--- config.mk ---
export PLATFORM = asap7
export DESIGN_NAME = ag_uop_sequencer
export DESIGN_NICKNAME = d
export VERILOG_FILES = /design/src/rtl/ag_uop_sequencer.sv
export SDC_FILE = /design/constraint.sdc
export NUM_CORES = 1
export LEC_CHECK = 0
export BUFFER_PORTS_ARGS = -buffer_cell BUFx4_ASAP7_75t_R
export CORE_AREA = 2 2 6.1 6.3
export CORNER = WC
export DETAILED_ROUTE_END_ITERATION = 16
export DIE_AREA = 0 0 8.1 8.3
export GPL_ROUTABILITY_DRIVEN = 1
export GPL_TIMING_DRIVEN = 0
export SETUP_SLACK_MARGIN = 20.0
export SLEW_MARGIN = 20
export SYNTH_ARGS = -nofsm -noshare
export SYNTH_HDL_FRONTEND = slang
export SYNTH_SLANG_ARGS = --single-unit
--- constraint.sdc ---
# times in ps, capacitances in fF
create_clock -name CLK -period 390 [get_ports CLK]
set_input_delay 58.5 -clock CLK [delete_from_list [all_inputs] [get_ports CLK]]
set_output_delay 58.5 -clock CLK [all_outputs]
set_load 1 [all_outputs]
--- src/rtl/ag_uop_sequencer.sv ---
// AG-stage micro-op sequencer: splits one instruction into 1-3 memory micro-ops and qualifies issue into ME.
// Optional dependency-stall counter is enabled with the AG_STALL_CNT_EN macro.
// Handshake: a micro-op transfers into ME when V_ME_OUT=1 and LD_ME_OUT=1 on the same clock edge.
module ag_uop_sequencer #(
  parameter int CNT_W = 16
) (
  input  logic             CLK,
  input  logic             RST,
  input  logic             V_D2,
  input  logic [1:0]       NUM_UOPS,
  input  logic             DEP_STALL,
  input  logic             SEG_LIMIT_EXC,
  input  logic             ME_STALL,
  input  logic             FLUSH,
  output logic             LD_ME_OUT,
  output logic             V_ME_OUT,
  output logic             EXC_ME_OUT,
  output logic [1:0]       UOP_IDX_OUT,
  output logic             UOP_LAST_OUT,
  output logic             D2_STALL_OUT,
`ifdef AG_STALL_CNT_EN
  output logic [CNT_W-1:0] STALL_CNT_OUT,
`endif
  output logic             BUSY_OUT
);

  localparam logic [1:0] ST_IDLE = 2'd0;
  localparam logic [1:0] ST_SEQ  = 2'd1;
  localparam logic [1:0] ST_EXC  = 2'd2;

  logic [1:0] state;
  logic [1:0] state_nxt;
  logic [1:0] uop_idx;
  logic [1:0] uop_idx_nxt;
  logic [1:0] last_idx;
  logic       last;
  logic       go;

  // NUM_UOPS of 0 is treated like 1, so the final index is max(NUM_UOPS,1)-1.
  assign last_idx = (NUM_UOPS == 2'd0) ? 2'd0 : NUM_UOPS - 2'd1;
  assign last     = (uop_idx >= last_idx);
  assign go       = V_D2 & ~DEP_STALL & ~ME_STALL & ~FLUSH & (state != ST_EXC);

  // All outputs are forced low while reset is asserted.
  assign LD_ME_OUT    = RST & (~ME_STALL | FLUSH);
  assign V_ME_OUT     = RST & go;
  assign EXC_ME_OUT   = RST & go & SEG_LIMIT_EXC;
  assign UOP_IDX_OUT  = RST ? uop_idx : 2'd0;
  assign UOP_LAST_OUT = RST & go & last;
  assign BUSY_OUT     = RST & (state != ST_IDLE);
  assign D2_STALL_OUT = RST & ~FLUSH &
                        ((state == ST_EXC) | (V_D2 & ~(go & last & ~SEG_LIMIT_EXC)));

  always_comb begin
    state_nxt   = state;
    uop_idx_nxt = uop_idx;
    if (FLUSH) begin
      state_nxt   = ST_IDLE;
      uop_idx_nxt = 2'd0;
    end else if (state == ST_EXC) begin
      state_nxt   = ST_EXC;
      uop_idx_nxt = 2'd0;
    end else if ((state == ST_SEQ) && !V_D2) begin
      // Instruction vanished mid-sequence: abandon it without issuing.
      state_nxt   = ST_IDLE;
      uop_idx_nxt = 2'd0;
    end else if (go && SEG_LIMIT_EXC) begin
      state_nxt   = ST_EXC;
      uop_idx_nxt = 2'd0;
    end else if (go && last) begin
      state_nxt   = ST_IDLE;
      uop_idx_nxt = 2'd0;
    end else if (go) begin
      state_nxt   = ST_SEQ;
      uop_idx_nxt = uop_idx + 2'd1;
    end
  end

  always_ff @(posedge CLK or negedge RST) begin
    if (!RST) begin
      state   <= ST_IDLE;
      uop_idx <= 2'd0;
    end else begin
      state   <= state_nxt;
      uop_idx <= uop_idx_nxt;
    end
  end

`ifdef AG_STALL_CNT_EN
  logic [CNT_W-1:0] stall_cnt;

  always_ff @(posedge CLK or negedge RST) begin
    if (!RST) begin
      stall_cnt <= '0;
    end else if (V_D2 && DEP_STALL && !FLUSH && !(&stall_cnt)) begin
      stall_cnt <= stall_cnt + CNT_W'(1);
    end
  end

  assign STALL_CNT_OUT = stall_cnt;
`endif

endmodule

==> results of run 1 <==
-- placed cells by master, fill, tap and decap left out, types with 2 or more instances in the layout --
| cell type | count |
|---|---|
| DFFASRHQNx1 | 4 |
| AND4x1 | 3 |
| OA21x2 | 7 |
| INVx2 | 2 |
| AND2x4 | 3 |
| TIEHIx1 | 4 |
| BUFx6f | 3 |
| AND2x2 | 5 |
| AO21x1 | 2 |
| AND3x1 | 3 |
| BUFx4 | 13 |
| OA211x2 | 2 |
| OR3x1 | 2 |
| INVx1 | 8 |
| BUFx2 | 10 |
-- state kept, by name, summed over array words and instances (netlist names) --
name	count
state	2
uop_idx	2
-- metrics by stage --
stage	total power (uW)	cell area (um2)	worst slack, ps	std cells
floorplan	14.4	5.47	58.4	51
global placement	18.8	7.98	15.3	97
detailed placement	18.8	7.98	15.3	97
CTS	30.2	8.95	4.69	107
global route	31.3	8.95	-4.77	107
finish	29.9	8.95	5.71	107
-- report_power, final --
group | total, uW | internal [uW] | switching [uW]
logic | 13.2 | 7.45 | 5.62
registers | 7.14 | 6.62 | 0.510
clock network | 9.58 | 6.01 | 3.56
-- repair_timing --
action	CTS	global route
setup buffers	7	0
gates resized for setup	9	0
pin swaps	5	3
cloned	0	0
endpoints found under the setup margin	4	4
-- cell type report --
| cell class | count | area share [%] |
|---|---|---|
| clock buffer | 3 | 2.44 |
| buffer | 2 | 2.61 |
| multi-input combinational | 31 | 36.0 |
| tie | 4 | 1.95 |
| timing repair buffer | 23 | 25.1 |
| inverter | 10 | 5.21 |
| tap | 30 | 9.77 |
| sequential | 4 | 16.9 |
-- worst register-to-register path, delay by kind of cell, from the launching register on --
family	cells	stage delay, ps
compound gates	2	124
flops	1	89
simple gates	2	73
buf+inv	2	65
-- worst max path at each step --
stage / to / slack, ps / cells after the start
6_report: D2_STALL_OUT / 6 / 4
5_1_grt: UOP_LAST_OUT / -5 / 6
4_1_cts: UOP_LAST_OUT / 5 / 6
3_5_place_dp: D2_STALL_OUT / 15 / 4
3_3_place_gp: D2_STALL_OUT / 15 / 4
2_1_floorplan: state[0]$_DFFE_PN0P_ / 58 / 5
-- per-layer routing --
metal | track usage, % | part of all wire [%]
M7 | 0 | 0
M6 | 0 | 0
M5 | 1.06 | 5.6
M4 | 1.38 | 9.2
M3 | 5.57 | 48
M2 | 4.98 | 37
-- logic make-up after synthesis --
logic type | synth area share (%)
flip-flops | 28.4
AND/OR/NAND/NOR | 34.4
buffers and inverters | 12.6
AO/OA/AOI/OAI | 23.8
other | 0.820
==> results.yml, run 1 <==
timing:
  whs_ps: 10.5
  fin_crit_sh_pct: 98.5
  relSlewSlack_pct: 81.9
  rsz0062_at_grt: "yes"
  worst_pin_slew_ps: 58.0
  maxSlewViolCount: 0
  min_period_ps: 384
  hold_viol_final: 0
  fmax_ghz: 2.60
  finalSetupViolations: 0
  skew_ps: 2.20
  setup_tns_ps: 0
cts:
  hold_buffers: 0
  cts.sinks: 4
  clock_latency_ps: 49
  clk_pin_slew_ps: 15
  htreeDepth: 1
  cts_tree: "built"
  numCtsBuffers: 3
  root_buffer: "BUFx2"
  clk_path_buf_depth: 2
floorplan:
  die_w_um: 8.10
  die-area_um2: 67.2
  pin_count: 17
  start_util_pct: 33.0
  row_count: 15
  core-area_um2: 16.2
  die_h_um: 8.30
worst_setup_path:
  cp.required_ps: 332
  startpoint: "state[0]$_DFFE_PN0P_"
  rr_worst_depth: 6
  path_buf_inv: 1
  critPathMaxFanout: 3
  crit_chain: "AND2x2, OR5x1, AND4x1, BUFx4f"
  reg2reg_setup_slack_ps: 33
  worstSetupEndpointType: "primary output"
  path_delay_family: "simple AND/OR/NAND/NOR gates"
  arrival_ps: 326
  rr_startpoint: "uop_idx[1]$_DFFE_PN0P_"
  r2r-end: "state[0]$_DFFE_PN0P_"
  crit_type: "flip-flop to primary output"
  slowest_stage: "DFFASRHQNx1"
  critPathMaxStageDelay_ps: 104
  crit_path_start_kind: "flip-flop"
yosys:
  ys_types: 18
  syn_area_um2: 5.34
  ys_ff_latch: 4
  synth_warnings: 1
  synth_common_cells: "INVx1, AND2x2, OA21x2"
  synth_area_leaders: "DFFASRHQNx1, OA21x2, AND2x2, INVx1, AND4x1"
  synthMostInstantiatedCell: "INVx1"
  yosysSeqAreaShare_pct: 28.4
  synth_top_area_share_pct: 28.4
  synthArstFlopShare_pct: 100
  ys.flop_type: "DFFASRHQNx1"
  syn_inst: 48
  synth_area_per_cell_um2: 0.111
  yosys.area.top_type: "DFFASRHQNx1"
run_status:
  status: "complete, no violations"
route:
  num_vias: 508
  drcViolationCount: 0
  viasPerCell: 4.75
  dr_wl_m4_um: 13
  firstDrtPassIters: 2
  wl_per_cell_um: 1.33
  drt.antenna.violating_nets: 0
  m2_length_um: 52
  wl_um: 142
  drt_iter0_markers: 11
  routed-wl-m3_um: 68
job:
  drv_cap: 0
grt:
  grt_pass1_vias: 532
  overflow: 0
  grt_usage_pct: 2.67
  grt_max_degree: 11
  grt_pass1_wl_um: 233
finish:
  regArea_um2: 1.52
  area_growth_pct: 67.8
  fin_util_pct: 55.3
  multi_input_area_um2: 3.22
  antenna_cells: 0
  fin_nets: 88
  n_fill_cell: 108
  drive_above_1_share_pct: 63.6
placed_design:
  gp_congestion: 0.492
  io_buffers: 16
  dp_hpwl_um: 118
power_and_ir_drop:
  leakage_uw: 0.138
  power.density_nw_per_um2: 3340
  ir_drop_mv: 1.68
worst_hold_path:
  hold_path_class: "input pin to async pin"
(Power assumes the default switching activity.)
==> run 2, diff against run 1 <==
--- a/config.mk
+++ b/config.mk
@@ -6,10 +6,10 @@
 export NUM_CORES = 1
 export LEC_CHECK = 0
 export BUFFER_PORTS_ARGS = -buffer_cell BUFx4_ASAP7_75t_R
-export CORE_AREA = 2 2 6.1 6.3
+export CORE_MARGIN = 2
+export CORE_UTILIZATION = 25
 export CORNER = WC
 export DETAILED_ROUTE_END_ITERATION = 16
-export DIE_AREA = 0 0 8.1 8.3
 export GPL_ROUTABILITY_DRIVEN = 1
 export GPL_TIMING_DRIVEN = 0
 export SETUP_SLACK_MARGIN = 20.0
==> results.yml, run 2 (synthesized netlist as in run 1, its figures left out) <==
run_status:
  status: "complete, no violations"
worst_setup_path:
  crit_path_start_kind: "flip-flop"
  worstSetupEndpointType: "primary output"
  startpoint: "state[0]$_DFFE_PN0P_"
  reg2reg_setup_slack_ps: 35
  rr_worst_depth: 6
  cp.required_ps: 332
  critPathMaxFanout: 3
  r2r-end: "state[0]$_DFFE_PN0P_"
  crit_type: "flip-flop to primary output"
  rr_startpoint: "uop_idx[1]$_DFFE_PN0P_"
  endpoint: "EXC_ME_OUT"
  arrival_ps: 331
finish:
  fin_nets: 88
  drive_above_1_share_pct: 63.6
  n_fill_cell: 116
  layout_commonest_cell: "BUFx4"
  area_growth_pct: 68.9
  final_cell_mix: "BUFx4, BUFx2, INVx1, OA21x2, AND2x2"
  top_regs: "state x2, uop_idx x2"
  antenna_cells: 0
  fin_cells: 109
cts:
  numCtsBuffers: 3
  cts_tree: "built"
  cts.sinks: 4
  clk_pin_slew_ps: 16
  clock_latency_ps: 50
  htreeDepth: 1
  hold_buffers: 0
  root_buffer: "BUFx2"
  clk_path_buf_depth: 2
power_and_ir_drop:
  power.density_nw_per_um2: 3410
  ir_drop_mv: 1.29
  leakage_uw: 0.138
  total_power_uw: 30.7
placed_design:
  dp_hpwl_um: 114
  gp_congestion: 0.499
  io_buffers: 16
  placed_cells: 99
grt:
  grt_pass1_vias: 532
  grt_usage_pct: 2.70
  overflow: 0
  grt_max_degree: 11
  grt_pass1_wl_um: 255
timing:
  maxSlewViolCount: 0
  min_period_ps: 389
  hold_viol_final: 0
  worst_pin_slew_ps: 58.2
  finalSetupViolations: 0
  rsz0062_at_grt: "yes"
  skew_ps: 1.78
  fin_crit_sh_pct: 99.8
  relSlewSlack_pct: 81.8
  fmax_ghz: 2.57
floorplan:
  row_count: 16
  die_h_um: 8.62
  pin_count: 17
  start_util_pct: 27.2
  die-area_um2: 74.3
  die_w_um: 8.62
  core-area_um2: 19.6
route:
  drcViolationCount: 0
  wl_um: 156
  wl_per_cell_um: 1.43
  num_vias: 570
  firstDrtPassIters: 2
  viasPerCell: 5.23
  drt.antenna.violating_nets: 0
  drt_iter0_markers: 24
job:
  drv_cap: 0
worst_hold_path:
  hold_path_class: "input pin to async pin"
-- run 2: cell counts in the layout (fill, tap and decap cells not counted) --
Identical to the previous run, type by type.
-- run 2: cell type report --
cell class / instances / area [um2] / share of cell area, %
Timing Repair Buffer: 23 / 2.25 / 24.9
Sequential cell: 4 / 1.52 / 16.8
Clock buffer: 3 / 0.219 / 2.43
Buffer: 2 / 0.233 / 2.59
Tie cell: 4 / 0.175 / 1.94
Tap cell: 32 / 0.933 / 10.4
Inverter: 10 / 0.467 / 5.18
Multi-Input combinational cell: 31 / 3.22 / 35.8
-- run 2: repair_timing --
item,4_1_cts,5_1_grt
gates resized for setup,9,0
pin swaps,5,1
setup endpoints to repair,4,4
setup buffers,7,0
-- run 2: where the power goes --
group	internal (uW)	switching [uW]	leakage, uW
Combinational	7.46	5.88	0.128
Sequential	6.61	0.493	0.00743
Clock	6.03	4.13	0.00283
Total	20.1	10.5	0.138
-- run 2: stage by stage --
stage | utilization (%) | hold slack [ps] | worst slack (ps) | setup TNS, ps | cell area [um2]
CTS | 46.0 | 9.80 | 2.37 | 0 | 9.01
global route | 46.0 | 7.14 | -9.42 | -23.8 | 9.01
finish | 46.0 | 9.79 | 0.869 | 0 | 9.01
detailed placement | 41.0 | 64.0 | 17.8 | 0 | 8.03
global placement | 41.0 | 63.9 | 17.2 | 0 | 8.03
floorplan | - | 30.3 | 58.4 | 0 | 5.47
-- run 2: critical path, cell delays in order (launching register included) --
cell and delay [ps]:
DFFASRHQNx1 105, INVx2 21, OA21x2 38, AND3x1 37
BUFx3 30, AND2x4 28, BUFx6f 21
-- run 2: per-layer routing --
metal / share of wire, % / track usage (%) / wire (um)
M6: 0 / 0 / 0
M2: 40 / 5.81 / 62
M5: 3.2 / 0.597 / 5
M7: 0 / 0 / 0
M4: 11 / 2.04 / 17
M3: 46 / 4.80 / 71
-- run 2: worst min path at each step --
stage / endpoint / slack [ps] / cells past startpoint
5_1_grt: state[1]$_DFFE_PN0P_ / 7 / 1
3_3_place_gp: state[1]$_DFFE_PN0P_ / 64 / 1
2_1_floorplan: state[0]$_DFFE_PN0P_ / 30 / 0
3_5_place_dp: state[1]$_DFFE_PN0P_ / 64 / 1
4_1_cts: state[0]$_DFFE_PN0P_ / 10 / 1
6_report: state[1]$_DFFE_PN0P_ / 10 / 1
==> run 3, diff against run 2 <==
--- a/config.mk
+++ b/config.mk
@@ -9,6 +9,7 @@
 export CORE_MARGIN = 2
 export CORE_UTILIZATION = 25
 export CORNER = WC
+export CTS_BUF_LIST = BUFx16f_ASAP7_75t_R
 export DETAILED_ROUTE_END_ITERATION = 16
 export GPL_ROUTABILITY_DRIVEN = 1
 export GPL_TIMING_DRIVEN = 0
==> constraint.sdc (replaced) <==
# times in ps, capacitances in fF
create_clock -name CLK -period 329 [get_ports CLK]
set_input_delay 49.35 -clock CLK [delete_from_list [all_inputs] [get_ports CLK]]
set_output_delay 49.35 -clock CLK [all_outputs]
set_load 1 [all_outputs]
==> results.yml, run 3 (synthesized netlist as in run 1, its figures left out) <==
run_status:
  status: "complete, but fails checks"
  violations: "setup timing"
cts:
  htreeDepth: 1
  clock_latency_ps: 46
  root_buffer: "BUFx16f"
  hold_buffers: 0
  clk_pin_slew_ps: 9
  cts_tree: "built"
  cts.sinks: 4
  clk_path_buf_depth: 2
  numCtsBuffers: 3
route:
  firstDrtPassIters: 2
  num_vias: 544
  wl_um: 147
  drt_iter0_markers: 1
  wl_per_cell_um: 1.32
  drcViolationCount: 0
  viasPerCell: 4.90
  drt.antenna.violating_nets: 0
worst_setup_path:
  crit_type: "flip-flop to primary output"
  critPathMaxFanout: 3
  worstSetupEndpointType: "primary output"
  rr_startpoint: "uop_idx[1]$_DFFE_PN0P_"
  startpoint: "state[0]$_DFFE_PN0P_"
  crit_path_start_kind: "flip-flop"
  arrival_ps: 322
  cp.required_ps: 280
timing:
  rsz0062_at_grt: "yes"
  worst_pin_slew_ps: 54.6
  fmax_ghz: 2.70
  hold_viol_final: 0
  min_period_ps: 371
  maxSlewViolCount: 0
  relSlewSlack_pct: 82.9
  setup_ws_ps: -42.0
  finalSetupViolations: 6
  skew_ps: 0.788
  fin_crit_sh_pct: 113
  whs_ps: 6.51
  setup_tns_ps: -174
power_and_ir_drop:
  power.density_nw_per_um2: 8080
  ir_drop_mv: 2.96
  p_sw_uw: 15.6
  p_seq_share_pct: 10.3
  total_power_uw: 82.0
  leakage_uw: 0.173
  intPower_uw: 66.2
  p_clk_share_pct: 69.7
  combPwrFrac_pct: 20.0
  switching_share_pct: 19.0
finish:
  drive_above_1_share_pct: 65.8
  top_regs: "state x2, uop_idx x2"
  final_cell_mix: "BUFx4, INVx1, OA21x2, BUFx6f"
  antenna_cells: 0
  area_growth_pct: 90.2
  layout_commonest_cell: "BUFx4"
  n_fill_cell: 106
  fin_nets: 90
grt:
  grt_usage_pct: 2.45
  overflow: 0
  grt_max_degree: 11
  grt_pass1_vias: 571
  grt_pass1_wl_um: 241
floorplan:
  start_util_pct: 27.2
  pin_count: 17
  core-area_um2: 19.6
  die_h_um: 8.62
  row_count: 16
  die_w_um: 8.62
  die-area_um2: 74.3
placed_design:
  gp_congestion: 0.484
  dp_hpwl_um: 114
  io_buffers: 16
  dpl_worst_slack_ps: -27.8
job:
  drv_cap: 0
worst_hold_path:
  hold_path_class: "input pin to async pin"
## run 3: cell count changes in the layout (fill, tap and decap cells not counted)
cell	before	now
BUFx3	1	4
BUFx4	13	11
INVx4	0	1
BUFx16f	0	3
INVx1	8	7
BUFx6f	3	6
BUFx2	10	5
## run 3: worst max-delay path, stage by stage (launching register included)
cell	delay (ps)
DFFASRHQNx1	100
INVx2	21
OA21x2	37
AND3x1	36
BUFx3	31
AND2x4	29
BUFx6f	21
## run 3: final timing paths
check / end / slack, ps / cells past startpoint
max in group asynchronous: uop_idx[0]$_DFFE_PN0P_ / 309 / 1
hold / removal: state[1]$_DFFE_PN0P_ / 7 / 1
min in group CLK: state[1]$_DFFE_PN0P_ / 63 / 2
setup / recovery: UOP_LAST_OUT / -42 / 6
hold reg to reg: state[1]$_DFFE_PN0P_ / 154 / 3
setup reg to reg: state[0]$_DFFE_PN0P_ / -21 / 6
## run 3: power by group through the flow
stage	combinational, uW	clock (uW)	sequential (uW)
3_5_place_dp	13.8	0	8.46
5_1_grt	17.1	58.2	8.50
6_report	16.4	57.1	8.43
4_1_cts	15.9	57.6	8.43
2_1_floorplan	8.76	0	8.41
3_3_place_gp	13.8	0	8.45
## run 3: area by class of cell
cell class / instances / area, um2 / share of cell area [%]
Sequential cell: 4 / 1.52 / 14.9
Tap cell: 32 / 0.933 / 9.20
Multi-Input combinational cell: 31 / 3.22 / 31.8
Timing Repair Buffer: 25 / 2.60 / 25.6
Tie cell: 4 / 0.175 / 1.72
Clock buffer: 3 / 0.962 / 9.48
Inverter: 10 / 0.510 / 5.03
Buffer: 2 / 0.233 / 2.30
## run 3: per-layer routing
metal | routed length [um] | part of all wire, % | global-route usage, % | up-vias
M3 | 74 | 50 | 4.96 | 32
M7 | 0 | 0 | 0 | -
M5 | 8 | 5.4 | 1.14 | 0
M6 | 0 | 0 | 0 | 0
M2 | 53 | 36 | 4.47 | 278
M4 | 11 | 7.5 | 1.39 | 12
M1 | - | - | - | 222
## run 3: per-stage QoR
step           cell area (um2)  utilization, %  cells
3_5_place_dp              8.16            41.7     99
6_report                  10.1            51.8    111
2_1_floorplan             5.60               -     51
5_1_grt                   10.1            51.8    111
3_3_place_gp              8.16            41.7     99
4_1_cts                   9.83            50.1    109
## run 3: what timing repair did
item | in CTS | in global routing
setup endpoints to repair | 5 | 10
setup buffers | 7 | 2
resized for setup | 10 | 8
pin swaps | 4 | 2
